==> config.mk <==
export PLATFORM = ihp-sg13g2
export DESIGN_NAME = cpu_run_ctrl
export DESIGN_NICKNAME = d
export VERILOG_FILES = /design/src/rtl/ben_cpu_pkg.sv /design/src/rtl/btn_debounce.sv /design/src/rtl/cpu_run_ctrl.sv
export SDC_FILE = /design/constraint.sdc
export NUM_CORES = 1
export LEC_CHECK = 0
export BUFFER_PORTS_ARGS = -buffer_cell sg13g2_buf_4
export CELL_PAD_IN_SITES_DETAIL_PLACEMENT = 1
export CELL_PAD_IN_SITES_GLOBAL_PLACEMENT = 2
export CORE_MARGIN = 22
export CORE_UTILIZATION = 42
export CTS_BUF_LIST = sg13g2_buf_4
export CTS_CLUSTER_SIZE = 4
export DETAILED_ROUTE_END_ITERATION = 10
export GPL_TIMING_DRIVEN = 0
export MAX_ROUTING_LAYER = Metal4
export PLACE_DENSITY = 0.89
export SLEW_MARGIN = 25
export SYNTH_ARGS = -nofsm -noshare
export SYNTH_HDL_FRONTEND = slang
export SYNTH_SLANG_ARGS = --single-unit
==> constraint.sdc <==
create_clock -name i_clk -period 2.7 [get_ports i_clk]
set_input_delay 0.405 -clock i_clk [delete_from_list [all_inputs] [get_ports i_clk]]
set_output_delay 0.405 -clock i_clk [all_outputs]
set_load 0.03 [all_outputs]
==> src/rtl/ben_cpu_pkg.sv <==
// Shared definitions for the CPU run-control slice.
package ben_cpu_pkg;

    // Run-control FSM encoding, also exported on o_state.
    typedef enum logic [1:0] {
        ST_STOP   = 2'd0,
        ST_RUN    = 2'd1,
        ST_STEP   = 2'd2,
        ST_HALTED = 2'd3
    } run_state_e;

    // 10 ms at 50 MHz.
    localparam int unsigned DB_CYCLES_DEFAULT = 500000;
    localparam int unsigned DB_W_DEFAULT      = 20;

endpackage

==> src/rtl/btn_debounce.sv <==
// Two-flop synchroniser plus stability counter for a bouncing push-button.
module btn_debounce #(
    parameter int unsigned DB_CYCLES = 500000,
    parameter int unsigned DB_W      = 20
) (
    input  logic clk,
    input  logic rst_n,
    input  logic btn,
    output logic level,
    output logic rise
);

    localparam logic [DB_W-1:0] CNT_LAST = DB_W'(DB_CYCLES - 1);

    logic            btn_s1;
    logic            btn_sync;
    logic [DB_W-1:0] cnt;

    // Bring the raw button into the clock domain.
    always_ff @(posedge clk or negedge rst_n) begin
        if (!rst_n) begin
            btn_s1   <= 1'b0;
            btn_sync <= 1'b0;
        end else begin
            btn_s1   <= btn;
            btn_sync <= btn_s1;
        end
    end

    // Accept a new level only after it has persisted DB_CYCLES cycles; any bounce back restarts the count.
    always_ff @(posedge clk or negedge rst_n) begin
        if (!rst_n) begin
            cnt   <= '0;
            level <= 1'b0;
            rise  <= 1'b0;
        end else begin
            rise <= 1'b0;
            if (btn_sync == level) begin
                cnt <= '0;
            end else if (cnt == CNT_LAST) begin
                cnt   <= '0;
                level <= btn_sync;
                rise  <= btn_sync;
            end else begin
                cnt <= cnt + DB_W'(1);
            end
        end
    end

endmodule

==> src/rtl/cpu_run_ctrl.sv <==
// Run/stop/single-step sequencer issuing one-cycle clock-enable pulses to the CPU.
module cpu_run_ctrl
    import ben_cpu_pkg::*;
#(
    parameter int unsigned DIV_W     = 32,
    parameter int unsigned DB_CYCLES = DB_CYCLES_DEFAULT,
    parameter int unsigned DB_W      = DB_W_DEFAULT,
    parameter int unsigned CNT_W     = 16
) (
    input  logic             i_clk,
    input  logic             i_rst,
    input  logic [DIV_W-1:0] i_divider,
    input  logic             i_run_sw,
    input  logic             i_step_btn,
    input  logic             i_cpu_hlt,
    input  logic             i_hlt_clr,
    output logic             o_cpu_en,
    output logic [1:0]       o_state,
    output logic [CNT_W-1:0] o_en_count
);

    logic             run_s1;
    logic             run_sync;
    logic             step_level;
    logic             step_rise;
    logic             step_req;
    logic [DIV_W-1:0] div_cnt;
    logic [DIV_W-1:0] latched_div;
    logic             tick_c;
    logic             pulse_c;
    run_state_e       state;
    run_state_e       state_nxt;

    // Run switch synchroniser.
    always_ff @(posedge i_clk or negedge i_rst) begin
        if (!i_rst) begin
            run_s1   <= 1'b0;
            run_sync <= 1'b0;
        end else begin
            run_s1   <= i_run_sw;
            run_sync <= run_s1;
        end
    end

    btn_debounce #(
        .DB_CYCLES (DB_CYCLES),
        .DB_W      (DB_W)
    ) u_step_db (
        .clk   (i_clk),
        .rst_n (i_rst),
        .btn   (i_step_btn),
        .level (step_level),
        .rise  (step_rise)
    );

    // The rise pulse only ever accompanies the new high level.
    assign step_req = step_rise & step_level;

    assign tick_c = (div_cnt == latched_div - DIV_W'(1));

    // Free-running divider; the period is reloaded only at a tick so a switch change never yields a runt period.
    always_ff @(posedge i_clk or negedge i_rst) begin
        if (!i_rst) begin
            div_cnt     <= '0;
            latched_div <= DIV_W'(1);
        end else if (tick_c) begin
            div_cnt     <= '0;
            latched_div <= (i_divider == '0) ? DIV_W'(1) : i_divider;
        end else begin
            div_cnt <= div_cnt + DIV_W'(1);
        end
    end

    // FSM state register.
    always_ff @(posedge i_clk or negedge i_rst) begin
        if (!i_rst) begin
            state <= ST_STOP;
        end else begin
            state <= state_nxt;
        end
    end

    // FSM next-state logic; a halt outranks everything except the explicit clear.
    always_comb begin
        state_nxt = state;
        unique case (state)
            ST_STOP: begin
                if (run_sync) begin
                    state_nxt = ST_RUN;
                end else if (step_req) begin
                    state_nxt = ST_STEP;
                end
            end
            ST_RUN: begin
                if (i_cpu_hlt) begin
                    state_nxt = ST_HALTED;
                end else if (!run_sync) begin
                    state_nxt = ST_STOP;
                end
            end
            ST_STEP: begin
                if (i_cpu_hlt) begin
                    state_nxt = ST_HALTED;
                end else if (tick_c) begin
                    state_nxt = ST_STOP;
                end
            end
            ST_HALTED: begin
                if (i_hlt_clr) begin
                    state_nxt = ST_STOP;
                end
            end
            default: state_nxt = ST_STOP;
        endcase
    end

    // FSM output decode: pulse decision for this tick.
    always_comb begin
        pulse_c = 1'b0;
        unique case (state)
            ST_RUN:    pulse_c = tick_c & ~i_cpu_hlt;
            ST_STEP:   pulse_c = tick_c & ~i_cpu_hlt;
            ST_STOP:   pulse_c = 1'b0;
            ST_HALTED: pulse_c = 1'b0;
            default:   pulse_c = 1'b0;
        endcase
    end

    // Registered enable pulse and issued-pulse counter move together.
    always_ff @(posedge i_clk or negedge i_rst) begin
        if (!i_rst) begin
            o_cpu_en   <= 1'b0;
            o_en_count <= '0;
        end else begin
            o_cpu_en <= pulse_c;
            if (pulse_c) begin
                o_en_count <= o_en_count + CNT_W'(1);
            end
        end
    end

    assign o_state = state;

endmodule

==> results of run 1 <==
==> per-layer routing <==
metal	up-vias	GRT usage, %	wire length [um]
Metal1	2368	-	-
Metal2	2164	18.3	12300
Metal3	56	10.8	9050
Metal4	0	0.0745	266
Metal5	-	-	0
==> registers in the layout, indices dropped and copies added (netlist names) <==
register and cells:
div_cnt 32, latched_div 32, o_cpu_en 1, o_en_count 16, o_state 2, run_s1 1, run_sync 1, u_step_db.btn_s1 1
u_step_db.btn_sync 1, u_step_db.cnt 20, u_step_db.level 1, u_step_db.rise 1
==> Yosys cell counts, drive strengths merged <==
cell type,n
a21o,3
a21oi,9
a221oi,2
a22oi,2
and2,14
and3,2
and4,10
buf,37
dfrbpq,109
inv,20
mux2,35
nand2,35
nand2b,11
nand3,28
nand3b,4
nand4,30
nor2,73
nor2b,8
nor3,22
nor4,27
o21ai,14
or2,6
or3,6
or4,4
xnor2,56
xor2,35
==> how the worst min path moves through the flow <==
stage | start | to | slack [ns]
2_1_floorplan | run_s1 | run_sync | 0.18
4_1_cts | i_step_btn | u_step_db.btn_s1 | 0.16
6_report | i_step_btn | u_step_db.btn_s1 | 0.18
3_5_place_dp | run_s1 | run_sync | 0.19
3_3_place_gp | run_s1 | run_sync | 0.19
5_1_grt | i_step_btn | u_step_db.btn_s1 | 0.13
==> critical path, cell delays in order, from the launching register on <==
cell and delay (ns):
dfrbpq_1 0.18, buf_1 0.13, or2_1 0.14, nor3_1 0.29, nand4_1 0.35, or4_1 0.24
nand4_1 0.07, nand4_1 0.12, nor4_2 0.20, buf_2 0.15, buf_4 0.13, buf_4 0.11
buf_4 0.13, mux2_1 0.17
==> layout make-up <==
type	instances	area, um^2	share of cell area [%]
repair buffers	88	1070	8.75
clock buffers	17	247	2.02
inverters	20	109	0.893
multi-input cells	436	4940	40.5
clock inverters	3	16.3	0.134
plain buffers	37	470	3.86
flip-flops and latches	109	5340	43.8
==> metrics by stage <==
stage,instances,cell area [um^2],utilization (%)
after floorplan,602,10800,-
after global placement,658,11600,45.7
after detailed placement,688,11800,46.6
after CTS,708,12100,47.8
after global routing,710,12200,48.0
final,710,12200,48.0
==> power by group through the flow <==
stage,logic (uW),registers (uW),clock network [uW]
global route,170,2190,648
CTS,158,2200,600
global placement,143,2230,0
detailed placement,153,2230,0
floorplan,47.4,2240,0
finish,156,2200,578
==> what timing repair did <==
action | 4_1_cts | 5_1_grt
pin swaps | 1 | 4
endpoints found under the setup margin | 52 | 50
setup buffers | 0 | 2
gates resized for setup | 9 | 7
==> cell families (layout without fill, tap and decap cells) <==
logic type | Yosys count | count (layout) | synth area share, %
muxes | 35 | 35 | 5.88
buffers and inverters | 57 | 165 | 5.31
AOI/OAI and AO/OA | 30 | 30 | 2.81
and+or+nand+nor | 280 | 280 | 24.3
DFF | 109 | 109 | 49.5
xor gates and xnor gates | 91 | 91 | 12.2
==> reports/metrics.csv, run 1 <==
stage,metric,value,unit
place,place_hpwl,17000,um
logic_synthesis,avgSynthCellArea,17.9,um^2
power,p_leak,0.829,uW
final_layout,n_antenna_cell,0,
power,powerDensity,240,mW/mm^2
run,maxCapViolations,0,
setup_path,crit_type,register to register,
run_status,violations,max-fanout violations,
timing,drv_fanout,1,
global_route,grt_pass1_vias,5017,
final_layout,layout_commonest_cell,dfrbpq_1,
cts,max-clock-path-buffers,2,
cts,clock_sinks,109,
final_layout,n_fill_cell,1661,
final_layout,layout.nets,747,
global_route,grtUsageTotal,9.81,%
final_layout,final_layout_size_suffix_gt1_share,16.3,%
cts,ctsHtreeMaxLevel,4,
timing,setup_viol,0,
setup_path,r2r_slack,0.17,ns
timing,finalWorstSetupSlack,0.175,ns
logic_synthesis,mappedNetlistArea,0.0108,mm^2
hold_path,min_delay_path_depth,1,
setup_path,end_kind,register,
power,power.share.clock,19.7,%
logic_synthesis,yosys.area.top_type_share,49.5,%
logic_synthesis,synthTopCellsByArea,"dfrbpq_1 (49%), xnor2_1 (7.5%), mux2_1 (5.9%), nor2_1 (4.9%), xor2_1 (4.7%)",
place,gp_congestion,0.669,
drt,first_iter_violations,196,
place,port_buffers,56,
logic_synthesis,yosysWarnings,1,
cts,cts-root-buf,buf_4,
power,p_total,2930,uW
global_route,grt_max_degree,17,
setup_path,reg2reg_depth,13,
global_route,grt_overflow_total,0,
setup_path,endpoint,latched_div[7],
drt,ant_nets,0,
setup_path,critPathRequiredTime,2.89,ns
power,swShare,15.1,%
power,seqPwrFrac,75.0,%
setup_path,r2r_end,latched_div[7],
logic_synthesis,seq_area_frac_synth,49.5,%
floorplan,n_tap_cell,0,
floorplan,num_io_pins,57,
timing,clock_skew,0.00940,ns
timing,fmax,0.396,GHz
floorplan,rows,42,
timing,rsz0062_at_grt,no,
setup_path,r2r_start,latched_div[2],
floorplan,start_util,42.5,%
floorplan,core-area,0.0254,mm^2
timing,slew_headroom,85.0,%
timing,finalMaxSlewViolations,0,
floorplan,die_x,204,um
global_route,grt_pass1_wl,34100,um
cts,hold_buffers,0,
drt,routedWlPerCell,30.4,um
floorplan,dieArea,0.0417,mm^2
timing,hold_ws,0.180,ns
logic_synthesis,synth_top_area_cell,dfrbpq_1,
drt,viasPerCell,6.46,
logic_synthesis,syn_inst,602,
timing,post-route-period-util,93.5,%
power,p_int,2490,uW
timing,fin_crit,2.53,ns
cts,cts_tree,built,
power,p_switching,442,uW
setup_path,worstPathArrival,2.72,ns
drt,drt-total-wl,21600,um
cts,clk_pin_slew,0.05,ns
setup_path,startpoint,latched_div[2],
place,pre_cts_ws,-0.348,ns
drt,first_pass_iters,4,
run_status,outcome,"complete, but fails checks",
drt,via_count,4588,
hold_path,hold_path.class,input pin to register,
timing,worst_pin_slew,0.377,ns
logic_synthesis,synth_seq_cells,109,
cts,clk_latency,0.31,ns
timing,tns,0,ns
global_route,grt_antenna_before_repair,0,
power,pwr-share-comb,5.3,%
cts,cts_made_buffers,17,
setup_path,start_kind,register,
drt,drc,0,
power,vdd_drop_max,4.26,mV
logic_synthesis,synth.distinct_cells,33,
logic_synthesis,synth_fp_nets,640,
final_layout,layout_common_cells,"dfrbpq_1 (109), buf_4 (83), nor2_1 (73)",
floorplan,die_y,204,um
final_layout,area_delta_synth_final,12.9,%
timing,hold_violations,0,
setup_path,cp_max_fo,8,
Note: power is estimated with default switching activity, not from simulation.
==> run 2, diff against run 1 <==
--- a/config.mk
+++ b/config.mk
@@ -9,13 +9,13 @@
 export CELL_PAD_IN_SITES_DETAIL_PLACEMENT = 1
 export CELL_PAD_IN_SITES_GLOBAL_PLACEMENT = 2
 export CORE_MARGIN = 22
-export CORE_UTILIZATION = 42
+export CORE_UTILIZATION = 45
 export CTS_BUF_LIST = sg13g2_buf_4
 export CTS_CLUSTER_SIZE = 4
 export DETAILED_ROUTE_END_ITERATION = 10
 export GPL_TIMING_DRIVEN = 0
 export MAX_ROUTING_LAYER = Metal4
-export PLACE_DENSITY = 0.89
+export PLACE_DENSITY = 0.94
 export SLEW_MARGIN = 25
 export SYNTH_ARGS = -nofsm -noshare
 export SYNTH_HDL_FRONTEND = slang
==> constraint.sdc (replaced) <==
create_clock -name i_clk -period 3.22 [get_ports i_clk]
set_input_delay 0.483 -clock i_clk [delete_from_list [all_inputs] [get_ports i_clk]]
set_output_delay 0.483 -clock i_clk [all_outputs]
set_load 0.03 [all_outputs]
==> reports/metrics.csv, run 2 (same netlist as run 1, synthesis figures left out) <==
stage,metric,value,unit
floorplan,die_y,199,um
drt,metal4RoutedLength,513,um
timing,rsz0062_at_grt,no,
place,port_buffers,56,
setup_path,slowest_delay,0.24,ns
power,p_int,2090,uW
floorplan,num_io_pins,57,
drt,routedWlPerCell,30.4,um
floorplan,core-area,0.0234,mm^2
power,pwr-share-comb,5.3,%
global_route,grt_pass1_wl,34000,um
setup_path,cpMaxStageDelayCell,dfrbpq_1,
run_status,violations,max-fanout violations,
floorplan,n_tap_cell,0,
drt,first_pass_iters,4,
run_status,outcome,"complete, but fails checks",
cts,clk_latency,0.31,ns
drt,first_iter_violations,232,
drt,dr_wl_metal3,8880,um
setup_path,start_kind,register,
final_layout,layout.nets,745,
global_route,grtUsageTotal,10.4,%
power,powerDensity,203,mW/mm^2
cts,cts_made_buffers,17,
drt,drc,0,
global_route,grtUsagemetal2,19.4,%
floorplan,start_util,46.2,%
timing,post-route-period-util,89.9,%
final_layout,reg_top3,"div_cnt (32), latched_div (32), u_step_db.cnt (20)",
global_route,busiest_layer,Metal2,
drt,viasPerCell,6.47,
setup_path,cp_max_fo,8,
timing,slew_headroom,85.3,%
final_layout,area_delta_synth_final,12.0,%
timing,fin_crit,2.89,ns
cts,hold_buffers,0,
timing,setup_viol,0,
cts,ctsHtreeMaxLevel,4,
cts,clock_sinks,109,
drt,wl_metal2,12100,um
timing,hold_violations,0,
power,p_total,2460,uW
place,place_hpwl,17300,um
cts,cts_tree,built,
cts,cts_setup_buffers,0,
floorplan,rows,40,
timing,fmax,0.346,GHz
global_route,grt_overflow_total,0,
setup_path,end_kind,register,
cts,cts.repair.resized,0,
setup_path,crit_type,register to register,
global_route,grt_antenna_before_repair,0,
power,swShare,15.1,%
final_layout,layout_commonest_cell,dfrbpq_1,
final_layout,n_antenna_cell,0,
global_route,use_metal4,0.452,%
setup_path,critPathMostFrequentCell,buf_2,
power,power.share.clock,19.8,%
timing,clock_skew,0.0114,ns
power,p_switching,372,uW
run,maxCapViolations,0,
setup_path,worstPathArrival,3.09,ns
drt,ant_nets,0,
floorplan,dieArea,0.0395,mm^2
timing,drv_fanout,1,
final_layout,final_layout_size_suffix_gt1_share,14.7,%
final_layout,layout_common_cells,"dfrbpq_1 (109), buf_4 (80), nor2_1 (73)",
drt,via_count,4583,
timing,tns,0,ns
cts,max-clock-path-buffers,2,
setup_path,critPathRequiredTime,3.41,ns
global_route,grt_max_degree,17,
cts,clk_pin_slew,0.05,ns
timing,worst_pin_slew,0.368,ns
setup_path,cp_cell_sequence,"nor2b_1, nand3_1, buf_2, buf_2, buf_1, nor4_1, xnor2_1, nor4_1, nand4_1, nor4_2, buf_2, buf_1, buf_4, buf_2, mux2_1",
power,p_leak,0.706,uW
floorplan,die_x,199,um
final_layout,n_fill_cell,1531,
cts,cts-root-buf,buf_4,
power,seqPwrFrac,74.9,%
global_route,metal3_usage,11.2,%
timing,finalMaxSlewViolations,0,
drt,drt-total-wl,21500,um
place,gp_congestion,0.633,
global_route,grt_pass1_vias,4913,
hold_path,hold_path.class,register to register,
power,vdd_drop_max,2.34,mV
## run 2: cell types whose count changed in the layout (fill, tap and decap cells not counted)
cell,previous run,this run
nand2_2,1,0
nand2_1,34,35
buf_4,83,80
buf_2,11,9
nor2b_1,7,8
buf_1,40,43
nor4_1,18,23
nor2b_2,1,0
nor4_2,9,4
## run 2: path summary, 6_finish.rpt
path	start	to	slack, ns	cells past startpoint
max	latched_div[0]	latched_div[8]	0.33	15
min in group asynchronous	i_rst	o_en_count[8]	0.58	2
min reg2reg	run_s1	run_sync	0.20	0
max in group asynchronous	i_rst	o_en_count[2]	2.06	4
max reg2reg	latched_div[0]	latched_div[8]	0.33	15
min	run_s1	run_sync	0.20	0
## run 2: metrics by stage
stage          cell area [um^2]  utilization [%]  worst slack, ns  cells  hold slack [ns]
2_1_floorplan             10800                -             1.16    602            0.184
3_3_place_gp              11600             49.7            0.732    658            0.185
3_5_place_dp              11800             50.6            0.191    688            0.185
4_1_cts                   12100             51.7            0.170    708            0.198
5_1_grt                   12100             51.7           0.0751    708            0.202
6_report                  12100             51.7            0.326    708            0.198
## run 2: cell type report
type | count | area [um^2] | share of cell area (%)
timing repair buffer | 86 | 1030 | 8.54
inverter | 20 | 109 | 0.901
buffer | 37 | 464 | 3.84
multi-input combinational | 436 | 4880 | 40.4
clock buffer | 17 | 247 | 2.04
sequential | 109 | 5340 | 44.2
clock inverter | 3 | 16.3 | 0.135
## run 2: critical path: cells and delay by family (launching register included)
kind | cells | cell delay (ns)
xor gates and xnor gates | 1 | 0.10
and+or+nand+nor | 6 | 1.17
DFF | 1 | 0.24
muxes | 1 | 0.18
buffers and inverters | 7 | 1.10
## run 2: per-layer routing
metal   up-vias  part of all wire (%)
Metal2     2159                    56
Metal3       59                    41
Metal4        0                   2.4
Metal5        -                     0
Metal1     2365                     -
## run 2: power by group through the flow
stage | clock network (uW) | registers [uW] | logic (uW)
CTS | 505 | 1840 | 132
finish | 487 | 1840 | 129
detailed placement | 0 | 1870 | 131
floorplan | 0 | 1880 | 39.7
global route | 550 | 1840 | 141
global placement | 0 | 1870 | 118
==> run 3, diff against run 2 <==
--- a/config.mk
+++ b/config.mk
@@ -5,11 +5,12 @@
 export SDC_FILE = /design/constraint.sdc
 export NUM_CORES = 1
 export LEC_CHECK = 0
+export ABC_AREA = 1
 export BUFFER_PORTS_ARGS = -buffer_cell sg13g2_buf_4
 export CELL_PAD_IN_SITES_DETAIL_PLACEMENT = 1
 export CELL_PAD_IN_SITES_GLOBAL_PLACEMENT = 2
 export CORE_MARGIN = 22
-export CORE_UTILIZATION = 45
+export CORE_UTILIZATION = 42
 export CTS_BUF_LIST = sg13g2_buf_4
 export CTS_CLUSTER_SIZE = 4
 export DETAILED_ROUTE_END_ITERATION = 10
==> reports/metrics.csv, run 3 <==
stage,metric,value,unit
global_route,grt_pass1_wl,32500,um
global_route,grtUsageTotal,9.72,%
setup_path,end_kind,register,
cts,clock_sinks,109,
setup_path,worstPathArrival,3.40,ns
logic_synthesis,synthFlopType,dfrbpq_1,
timing,finalMaxSlewViolations,0,
drt,via_count,5044,
timing,fmax,0.312,GHz
final_layout,reg_top3,"div_cnt (32), latched_div (32), u_step_db.cnt (20)",
cts,cts_made_buffers,17,
place,gp_congestion,0.630,
logic_synthesis,synth_common_cells,"nand2_1 (128), dfrbpq_1 (109), nor2_1 (102)",
cts,clk_latency,0.31,ns
global_route,grt_pass1_vias,5173,
timing,slew_headroom,87.0,%
cts,ctsHtreeMaxLevel,4,
floorplan,die_y,200,um
logic_synthesis,synthTopCellsByArea,"dfrbpq_1 (52%), nand2_1 (9.1%), nor2_1 (7.2%), nor3_1 (4.7%), inv_1 (4.6%)",
cts,cts-root-buf,buf_4,
floorplan,start_util,42.4,%
timing,fin_crit,3.21,ns
logic_synthesis,yosys.area.top_type_share,52.1,%
floorplan,die_x,200,um
floorplan,n_tap_cell,0,
setup_path,r2r_start,latched_div[0],
power,vdd_drop_max,2.63,mV
timing,tns,0,ns
timing,post-route-period-util,99.6,%
drt,drc,0,
drt,viasPerCell,5.91,
setup_path,path_buf_inv,11,
setup_path,cpMaxStageDelayCell,dfrbpq_2,
logic_synthesis,synth_top_area_cell,dfrbpq_1,
global_route,grt_max_degree,17,
drt,first_pass_iters,4,
timing,setup_viol,0,
setup_path,critPathTopFamily,simple AND/OR/NAND/NOR gates,
logic_synthesis,synth_seq_cells,109,
place,port_buffers,56,
drt,routedWlPerCell,26.1,um
global_route,grt_overflow_total,0,
final_layout,layout.nets,890,
final_layout,layout_commonest_cell,nand2_1,
run_status,outcome,"complete, but fails checks",
timing,worst_pin_slew,0.325,ns
timing,hold_violations,0,
final_layout,final_layout_size_suffix_gt1_share,25.9,%
setup_path,start_kind,register,
setup_path,critPathMostFrequentCell,nor3_2,
hold_path,hp-start,u_step_db.btn_s1,
logic_synthesis,seq_area_frac_synth,52.1,%
logic_synthesis,synth.distinct_cells,27,
setup_path,cp_max_fo,8,
logic_synthesis,yosysWarnings,1,
power,powerDensity,198,mW/mm^2
timing,clock_skew,0.00859,ns
final_layout,n_antenna_cell,0,
logic_synthesis,avgSynthCellArea,14.9,um^2
setup_path,critPathRequiredTime,3.41,ns
final_layout,area_delta_synth_final,27.3,%
logic_synthesis,synth_fp_nets,727,
power,p_total,2580,uW
setup_path,crit_type,register to register,
place,place_hpwl,15700,um
floorplan,num_io_pins,57,
cts,clk_pin_slew,0.05,ns
floorplan,core-area,0.0242,mm^2
final_layout,layout_common_cells,"nand2_1 (115), dfrbpq_1 (104), inv_1 (85)",
power,p_leak,0.685,uW
run,maxCapViolations,0,
drt,first_iter_violations,160,
cts,cts_tree,built,
setup_path,slowest_delay,0.21,ns
logic_synthesis,mappedNetlistArea,0.0102,mm^2
run_status,violations,max-fanout violations,
logic_synthesis,syn_inst,689,
hold_path,hold_path.class,register to register,
drt,drt-total-wl,22300,um
cts,max-clock-path-buffers,2,
timing,drv_fanout,1,
drt,ant_nets,0,
timing,rsz0062_at_grt,yes,
floorplan,rows,41,
logic_synthesis,yosysMostFrequentCell,nand2_1,
floorplan,dieArea,0.0401,mm^2
global_route,grt_antenna_before_repair,0,
setup_path,startpoint,latched_div[0],
[run 3: cell types whose count changed after synthesis, sizes merged, moves of 9 or more]
cell    previous run  this run
nand2             35       138
inv               20        88
nor2              73       111
nor3              22        59
a21oi              9        45
xnor2             56        23
mux2              35         3
buf               37        14
xor2              35        12
nand4             30        14
nor4              27        12
and2              14         0
and4              10         0
nand2b            11         2
[run 3: final cells by class]
| cell class | instances | area (um^2) |
|---|---|---|
| fillers | 1652 | 11100 |
| clock inverters | 3 | 16.3 |
| flip-flops and latches | 109 | 5350 |
| multi-input cells | 478 | 4620 |
| inverters | 88 | 504 |
| clock buffers | 17 | 247 |
| repair buffers | 146 | 1970 |
| plain buffers | 12 | 334 |
[run 3: stage by stage]
stage | hold WS [ns] | instance area [um^2] | utilization [%] | std cells | worst slack [ns]
after floorplan | 0.184 | 10200 | - | 689 | 0.347
after global placement | 0.185 | 11100 | 45.7 | 745 | -0.338
after detailed placement | 0.185 | 11300 | 46.6 | 775 | -0.690
after CTS | 0.198 | 12100 | 49.9 | 822 | -0.0203
after global routing | 0.201 | 13000 | 53.9 | 853 | -0.292
final | 0.198 | 13000 | 53.9 | 853 | 0.0115
[run 3: logic make-up after synthesis]
family	count (synthesis)	synth area share (%)
xor gates and xnor gates	35	4.96
AOI/OAI and AO/OA	55	4.89
buffers and inverters	102	6.11
muxes	3	0.531
and+or+nand+nor	385	31.4
DFF	109	52.1
[run 3: worst paths after layout]
check / slack (ns) / cells after the start / endpoint
setup / recovery: 0.01 / 29 / latched_div[19]
hold / removal: 0.20 / 0 / u_step_db.btn_sync
setup reg to reg: 0.01 / 29 / latched_div[19]
hold reg to reg: 0.20 / 0 / u_step_db.btn_sync
max in group asynchronous: 1.76 / 5 / o_en_count[0]
min in group asynchronous: 0.52 / 2 / latched_div[19]
[run 3: layer usage]
metal	track usage, %	wire, um	up-vias
Metal5	-	0	-
Metal1	-	-	2643
Metal3	10.7	8750	91
Metal2	17.8	12900	2310
Metal4	0.373	627	0
[run 3: repair_timing]
| action | CTS | global route |
|---|---|---|
| gates cloned | 0 | 0 |
| setup endpoints to repair | 83 | 83 |
| setup buffers | 27 | 34 |
| resized for setup | 53 | 111 |
| pin swaps | 28 | 37 |
| hold buffers | 0 | 0 |
[run 3: where the power goes]
group	total (uW)	switching [uW]	internal, uW
Combinational	225	134	90.0
Sequential	1870	21.6	1840
Clock	489	292	196
Total	2580	448	2130
